## src/rtl/mem_port_arbiter_pkg.sv

```systemverilog
// mem_port_arbiter_pkg: shared encodings and defaults for the unified memory port arbiter
package mem_port_arbiter_pkg;
   typedef enum logic {ARB_IDLE, ARB_ACC} arb_state_t;
   typedef enum logic {OWN_IF, OWN_DM} owner_t;
   localparam int MEM_WAIT_CYCLES = 3;
   function automatic logic [31:0] word_align(input logic [31:0] a);
      return {a[31:2], 2'b00};
   endfunction
endpackage

```

## src/rtl/mem_port_arbiter_wait_counter.sv

```systemverilog
// arb_wait_counter: counts the cycles an access holds the memory and flags the final one
module arb_wait_counter
   import mem_port_arbiter_pkg::*;
#(
   parameter int WAIT_CYCLES = MEM_WAIT_CYCLES
) (
   input  logic clk,
   input  logic reset,
   input  logic clr,
   input  logic en,
   output logic last
);
   localparam int CW = $clog2(WAIT_CYCLES + 1);
   logic [CW-1:0] cnt_q, cnt_d;
   // clear takes priority so every grant starts the count from zero
   always_comb cnt_d = clr ? '0 : en ? cnt_q + CW'(1) : cnt_q;
   // count register
   always_ff @(posedge clk) cnt_q <= reset ? '0 : cnt_d;
   assign last = cnt_q == CW'(WAIT_CYCLES - 1);
endmodule

```

## src/rtl/mem_port_arbiter.sv

```systemverilog
// mem_port_arbiter: shares one async memory between the fetch port and the load/store port
module mem_port_arbiter
   import mem_port_arbiter_pkg::*;
#(
   parameter int WAIT_CYCLES = MEM_WAIT_CYCLES,
   parameter bit RR_EN       = 1'b0
) (
   input  logic        clk,
   input  logic        reset,
   input  logic        if_req,
   input  logic [31:0] if_addr,
   output logic [31:0] if_rdata,
   output logic        if_ack,
   input  logic        dm_req,
   input  logic        dm_we,
   input  logic [31:0] dm_addr,
   input  logic [31:0] dm_wdata,
   output logic [31:0] dm_rdata,
   output logic        dm_ack,
   output logic [31:0] mem_addr,
   output logic        mem_we,
   output logic [31:0] mem_wdata,
   input  logic [31:0] mem_rdata,
   output logic        busy
);
   arb_state_t  state_q, state_d;
   owner_t      owner_q, owner_d, served_q, served_d;
   logic        we_q, we_d, if_ack_q, if_ack_d, dm_ack_q, dm_ack_d;
   logic [31:0] addr_q, addr_d, wdata_q, wdata_d;
   logic [31:0] if_rdata_q, if_rdata_d, dm_rdata_q, dm_rdata_d;
   logic        if_ok, dm_ok, grant, grant_dm, done, last;

   // a port whose ack is high this cycle is finishing and must not be re-granted
   assign if_ok    = if_req && !if_ack_q;
   assign dm_ok    = dm_req && !dm_ack_q;
   assign grant_dm = dm_ok && (!if_ok || !RR_EN || served_q == OWN_IF);
   assign grant    = state_q == ARB_IDLE && (if_ok || dm_ok);
   assign done     = state_q == ARB_ACC && last;

   arb_wait_counter #(.WAIT_CYCLES(WAIT_CYCLES)) u_cnt (
      .clk  (clk),
      .reset(reset),
      .clr  (grant || done),
      .en   (state_q == ARB_ACC),
      .last (last)
   );

   // next state: latch the winner at grant, complete and return data on the last wait cycle
   always_comb begin
      state_d    = grant ? ARB_ACC : done ? ARB_IDLE : state_q;
      owner_d    = grant ? (grant_dm ? OWN_DM : OWN_IF) : owner_q;
      addr_d     = grant ? word_align(grant_dm ? dm_addr : if_addr) : addr_q;
      we_d       = grant ? grant_dm && dm_we : we_q;
      wdata_d    = grant ? (grant_dm ? dm_wdata : '0) : wdata_q;
      served_d   = done ? owner_q : served_q;
      if_ack_d   = done && owner_q == OWN_IF;
      dm_ack_d   = done && owner_q == OWN_DM;
      if_rdata_d = if_ack_d ? mem_rdata : if_rdata_q;
      dm_rdata_d = dm_ack_d && !we_q ? mem_rdata : dm_rdata_q;
   end

   // arbiter FSM and its registered outputs; reset aborts any access in flight
   always_ff @(posedge clk) begin
      if (reset) begin
         state_q    <= ARB_IDLE;
         owner_q    <= OWN_IF;
         served_q   <= OWN_DM;
         we_q       <= 1'b0;
         addr_q     <= '0;
         wdata_q    <= '0;
         if_ack_q   <= 1'b0;
         dm_ack_q   <= 1'b0;
         if_rdata_q <= '0;
         dm_rdata_q <= '0;
      end else begin
         state_q    <= state_d;
         owner_q    <= owner_d;
         served_q   <= served_d;
         we_q       <= we_d;
         addr_q     <= addr_d;
         wdata_q    <= wdata_d;
         if_ack_q   <= if_ack_d;
         dm_ack_q   <= dm_ack_d;
         if_rdata_q <= if_rdata_d;
         dm_rdata_q <= dm_rdata_d;
      end
   end

   assign mem_we    = done && owner_q == OWN_DM && we_q && !reset;
   assign mem_addr  = addr_q;
   assign mem_wdata = wdata_q;
   assign busy      = state_q == ARB_ACC;
   assign if_ack    = if_ack_q;
   assign dm_ack    = dm_ack_q;
   assign if_rdata  = if_rdata_q;
   assign dm_rdata  = dm_rdata_q;
endmodule

```

## config.mk

```make
export PLATFORM = asap7
export DESIGN_NAME = mem_port_arbiter
export DESIGN_NICKNAME = d
export VERILOG_FILES = /design/src/rtl/mem_port_arbiter_pkg.sv /design/src/rtl/mem_port_arbiter_wait_counter.sv /design/src/rtl/mem_port_arbiter.sv
export SDC_FILE = /design/constraint.sdc
export NUM_CORES = 1
export LEC_CHECK = 0
export ABC_AREA = 1
export BUFFER_PORTS_ARGS = -buffer_cell BUFx2_ASAP7_75t_R
export CORE_UTILIZATION = 35
export CORNER = TC
export CTS_CLUSTER_DIAMETER = 5
export DETAILED_ROUTE_END_ITERATION = 16
export GPL_ROUTABILITY_DRIVEN = 0
export GPL_TIMING_DRIVEN = 0
export SYNTH_ARGS = -nofsm -noshare
export SYNTH_HDL_FRONTEND = slang
export SYNTH_HIERARCHICAL = 1
export SYNTH_MINIMUM_KEEP_SIZE = 0
export SYNTH_SLANG_ARGS = --single-unit
```

## constraint.sdc

```tcl
# times in ps, capacitances in fF
create_clock -name clk -period 310 [get_ports clk]
set_clock_uncertainty 15 [all_clocks]
set_input_delay 46.5 -clock clk [delete_from_list [all_inputs] [get_ports clk]]
set_output_delay 46.5 -clock clk [all_outputs]
set_load 0.5 [all_outputs]
```

# After elaboration in Yosys (flattened, before gate mapping)
# Cells that the tools add are included.
# classes
addsub	1
mul	0
div_mod_pow	0
n_lt_le_gt_ge	0
eq_ne	1
shift	0
muxes	5
bitwise_logic	2
n_reduce_logical	18
# op_table
cell	n
$mux 32	2
$logic_and 1x1->1	10
$logic_not 1->1	4
$mux 1	3
$add 2x1->2 const B	1
$eq 2x2->1 const B	1
$logic_or 1x1->1	2
$not 1->1	2
$reduce_bool 2->1	1
$reduce_or 2->1	1
# totals
regBits	133
latchBits	0
ramBits	0
mem_bits_ro	0
output_inout_bits	132
memories	0

# Logic depth before layout (Yosys ltp)
# logic_depth
ltp_word	6
depth_mapped	8
depth_no_buf	6

# By module
# Netlist, hierarchy kept.
# by_module_without_submodules
mod	n_inst	cells_per_inst	area_per_inst_um2
mem_port_arbiter	1	859	110.108
arb_wait_counter	1	12	1.618

# Worst setup path after synthesis
# Ideal clock, no wire load.
# synth_timing
path_type	register -> output
from	register u_cnt.cnt_q[0]
to	output port mem_we
t_arrival_ps	242.1
t_required_ps	248.5
slack_ps	6.4
stages_incl_launch_ff	7
n_path_buf	1
path_cell_list	DFFHQNx1 INVx2 NOR2x1 INVx1 NOR3x1 BUFx3 AND3x1
# synth_between
elab_chain_len	5
# synth_lines
element	line_no	rtl
start, declared	mem_port_arbiter_wait_counter.sv:14	logic [CW-1:0] cnt_q, cnt_d;
start signal, assigned	mem_port_arbiter_wait_counter.sv:18	always_ff @(posedge clk) cnt_q <= reset ? '0 : cnt_d;
$eq 2x2->1	mem_port_arbiter_wait_counter.sv:19	assign last = cnt_q == CW'(WAIT_CYCLES - 1);
via last	mem_port_arbiter.sv:31	logic if_ok, dm_ok, grant, grant_dm, done, last;
$logic_and 1x1->1	mem_port_arbiter.sv:38	assign done = state_q == ARB_ACC && last;
$logic_and 1x1->1 (3 in a row)	mem_port_arbiter.sv:89	assign mem_we = done && owner_q == OWN_DM && we_q && !reset;
end, declared	mem_port_arbiter.sv:21	output logic mem_we,
# The timed path passes the listed nets, and every way through them passes these cells.

# Worst setup path after layout
# Ends and elaborated chain as after synthesis.

==> summary.md <==
| Metric | Value |
|---|---|
| RSZ-0062 raised after global routing | yes |
| Drt wl/cell | 1.81 um |
| Fmax achieved | 3240 MHz |
| Total Wirelength | 2.75 mm |
| Critical path's slowest cell | DFFHQNx1 |
| Sequential fraction of the synthesis area | 0.347 |
| Worst Max-Slew Pin Slew | 79.0 ps |
| Detailed Place HPWL | 2.07 mm |
| Sw frac | 0.284 |
| Worst-case clock buffer depth | 2 |
| Area Growth Syn to Fin | 40.0% |
| Register share of total power | 0.389 |
| Final nets | 1506 |
| Leakage power | 140 nW |
| Mean Syn Cell Area | 0.128 sq um |
| Final Setup Violations | 0 |
| Antenna diode count | 0 |
| Worst IR drop on VDD | 3400 uV |
| Global-route wire length before repair | 4.33 mm |
| Total CTS buffers | 17 |
| Core footprint | 313 sq um |
| Critical Path Sink Type | output pin |
| Sw power | 0.000396 W |
| Final period utilization | 0.996 |
| Antenna viol nets, final | 0 |
| CP startpoint kind | flop |
| Worst Hold Class | input port to flop |
| First DRT Iteration DRCs | 101 |
| Core Rows | 65 |
| Number of max-cap violations | 0 |
| CTS tree | done |
| Total clock sinks | 133 |
| Pre-CTS worst setup slack | -40.6 ps |
| Hold_ws | 5.66 ps |
| Seq cells post-synth | 133 |
| Final instance area | 156 sq um |
| Share of layout cells above drive strength 1 | 0.475 |
| Synthesized cell area | 112 sq um |
| Crit path arrival time | 247 ps |
| Slowest stage delay, CP | 58 ps |
| Cells after synthesis | 871 |
| Die H | 19.9 um |
| Setup TNS | 0 ps |
| Port bufs | 257 |
| Int Power | 0.000997 W |
| Die X | 19.9 um |
| Die area | 395 sq um |
| Total gr overflow | 0 |
| Pin count of the biggest net entering global routing | 23 |
| Starting Density | 0.357 |
| Root Driver | BUFx4 |
| Fin. max-slew vios | 0 |
| Crit Path Max Fanout | 3 |
| Status | completed |
| Unique cell type count in the Yosys netlist | 25 |
| Hold Path Depth | 6 |
| Final worst slack | 1.21 ps |
| Clock share of power | 0.388 |
| Vias in the first global route | 9010 |
| Final hold viol count | 0 |
| Clock latency on the worst-skew pair | 84 ps |
| Detailed Routing Iterations Pass 1 | 4 |
| Worst EP required | 249 ps |
| Min cycle time layout | 309 ps |
| FF-to-FF path depth | 7 |
| CP Class | flop to output pin |
| Io pins | 265 |
| PwrDens | 8910 nW/um^2 |
| Vias per cell | 5.94 |
| Clock transition at path regs | 16 ps |
| DR DRC count | 0 |
| Gr usage total | 0.0864 |
| Critical Path, Cell by Cell | INVx2 -> NOR2x2 -> INVx3 -> NOR3x2 -> AND3x1 -> BUFx3 |
| Synth warn | 33 |
| Fin cells | 1515 |
| Combinational share of power | 0.222 |
| Routed vias | 8996 |
| Area after DPL | 134 sq um |
| H-tree depth | 4 |
| Rel. slew slack | 0.753 |
| Cells after DPL | 1259 |
## final timing paths
path	end	startpoint	slack, ps
max reg2reg	u_cnt/cnt_q[1]	dm_ack	13
min reg2reg	dm_rdata[31]	dm_rdata[31]	48
min	mem_addr[26]	dm_addr[26]	6
max	mem_we	u_cnt/cnt_q[0]	1
## repair_timing
action	4_1_cts	5_1_grt
hold endpoints to repair	129	0
hold buffers	221	0
setup endpoints to repair	3	3
pin swaps	0	2
gates resized for setup	14	1
setup buffers	4	4
## final cells by class
cell class              instances  area, sq um
flip-flops and latches        133         38.8
plain buffers                  67         6.05
tie cells                       2       0.0875
multi-input cells             465         57.9
fillers                      1646          156
well taps                     130         3.79
clock inverters                 8        0.729
clock buffers                  23         4.61
repair buffers                486         35.6
inverters                     201         8.94
## Yosys cell counts
| library cell | instances | area (sq um) |
|---|---|---|
| NOR2x1 | 4 | 0.350 |
| TIELOx1 | 1 | 0.0437 |
| XOR2x1 | 1 | 0.175 |
| NOR3x1 | 1 | 0.160 |
| INVx1 | 198 | 8.66 |
| AOI21x1 | 100 | 11.7 |
| BUFx12f | 3 | 0.787 |
| NAND3x2 | 3 | 0.875 |
| OR3x1 | 33 | 2.89 |
| BUFx2 | 50 | 3.65 |
| NAND2x2 | 1 | 0.146 |
| INVx3 | 2 | 0.146 |
| NAND2x1 | 34 | 2.97 |
| AO21x1 | 33 | 2.89 |
| BUFx4f | 1 | 0.117 |
| BUFx6f | 5 | 0.729 |
| INVx2 | 1 | 0.0583 |
| NAND3x1 | 96 | 15.4 |
| OR2x2 | 1 | 0.0875 |
| AND3x1 | 3 | 0.262 |
| BUFx3 | 12 | 1.05 |
| DFFHQNx1 | 133 | 38.8 |
| OAI21x1 | 93 | 10.8 |
| NOR2x2 | 61 | 8.89 |
| OA21x2 | 1 | 0.102 |
## critical path, delay by kind of cell, from the launching register on
family        cells  cell delay (ps)
flops             1               58
simple gates      3               58
buf+inv           3               45
## metal layers
layer | global-route usage | routed length (um) | vias to the layer above
M6 | 0 | 0 | 0
M5 | 0.0291 | 150 | 4
M3 | 0.169 | 1250 | 456
M7 | 0 | 0 | -
M1 | - | - | 3709
M2 | 0.182 | 1040 | 4677
M4 | 0.0432 | 300 | 150
## power groups by stage
| stage | Sequential (W) | Combinational (W) | Clock [W] |
|---|---|---|---|
| detailed placement | 0.000559 | 0.000261 | 0 |
| global placement | 0.000558 | 0.000260 | 0 |
| finish | 0.000542 | 0.000310 | 0.000541 |
| global route | 0.000542 | 0.000326 | 0.000567 |
| floorplan | 0.000558 | 0.000185 | 0 |
| CTS | 0.000542 | 0.000312 | 0.000551 |
## layout by cell type (no fill, tap or decap), drive strengths merged
| cell | netlist | routed |
|---|---|---|
| AND3 | 3 | 3 |
| NAND3 | 99 | 99 |
| AO21 | 33 | 33 |
| XOR2 | 1 | 1 |
| OA21 | 1 | 1 |
| OR2 | 1 | 1 |
| NAND2 | 35 | 35 |
| INV | 201 | 209 |
| NOR3 | 1 | 1 |
| OAI21 | 93 | 93 |
| OR3 | 33 | 33 |
| DFFHQN | 133 | 133 |
| AOI21 | 100 | 100 |
| NOR2 | 65 | 65 |
| BUF | 71 | 576 |
| TIELO | 1 | 2 |
## flip-flops by register name, summed over array words and instances, names as in the netlist
register and cells:
mem_addr 30, busy 1, if_rdata 32, u_cnt/cnt_q 2, dm_rdata 32, if_ack 1
owner_q 1, we_q 1, mem_wdata 32, dm_ack 1
## logic make-up (layout without fill, tap and decap cells)
logic type | Yosys count | in the layout | share of synthesized area
other | 1 | 2 | 0.000391
flip-flops | 133 | 133 | 0.347
AO/OA/AOI/OAI | 227 | 227 | 0.228
AND/OR/NAND/NOR | 237 | 237 | 0.287
XOR/XNOR | 1 | 1 | 0.00157
buffers and inverters | 272 | 785 | 0.136
## per-stage QoR
| step | power [W] | util |
|---|---|---|
| floorplan | 0.000743 | - |
| global placement | 0.000818 | 0.429 |
| detailed placement | 0.000819 | 0.429 |
| CTS | 0.00140 | 0.500 |
| global route | 0.00143 | 0.500 |
| finish | 0.00139 | 0.500 |
Power figures use the tool's default switching activity.
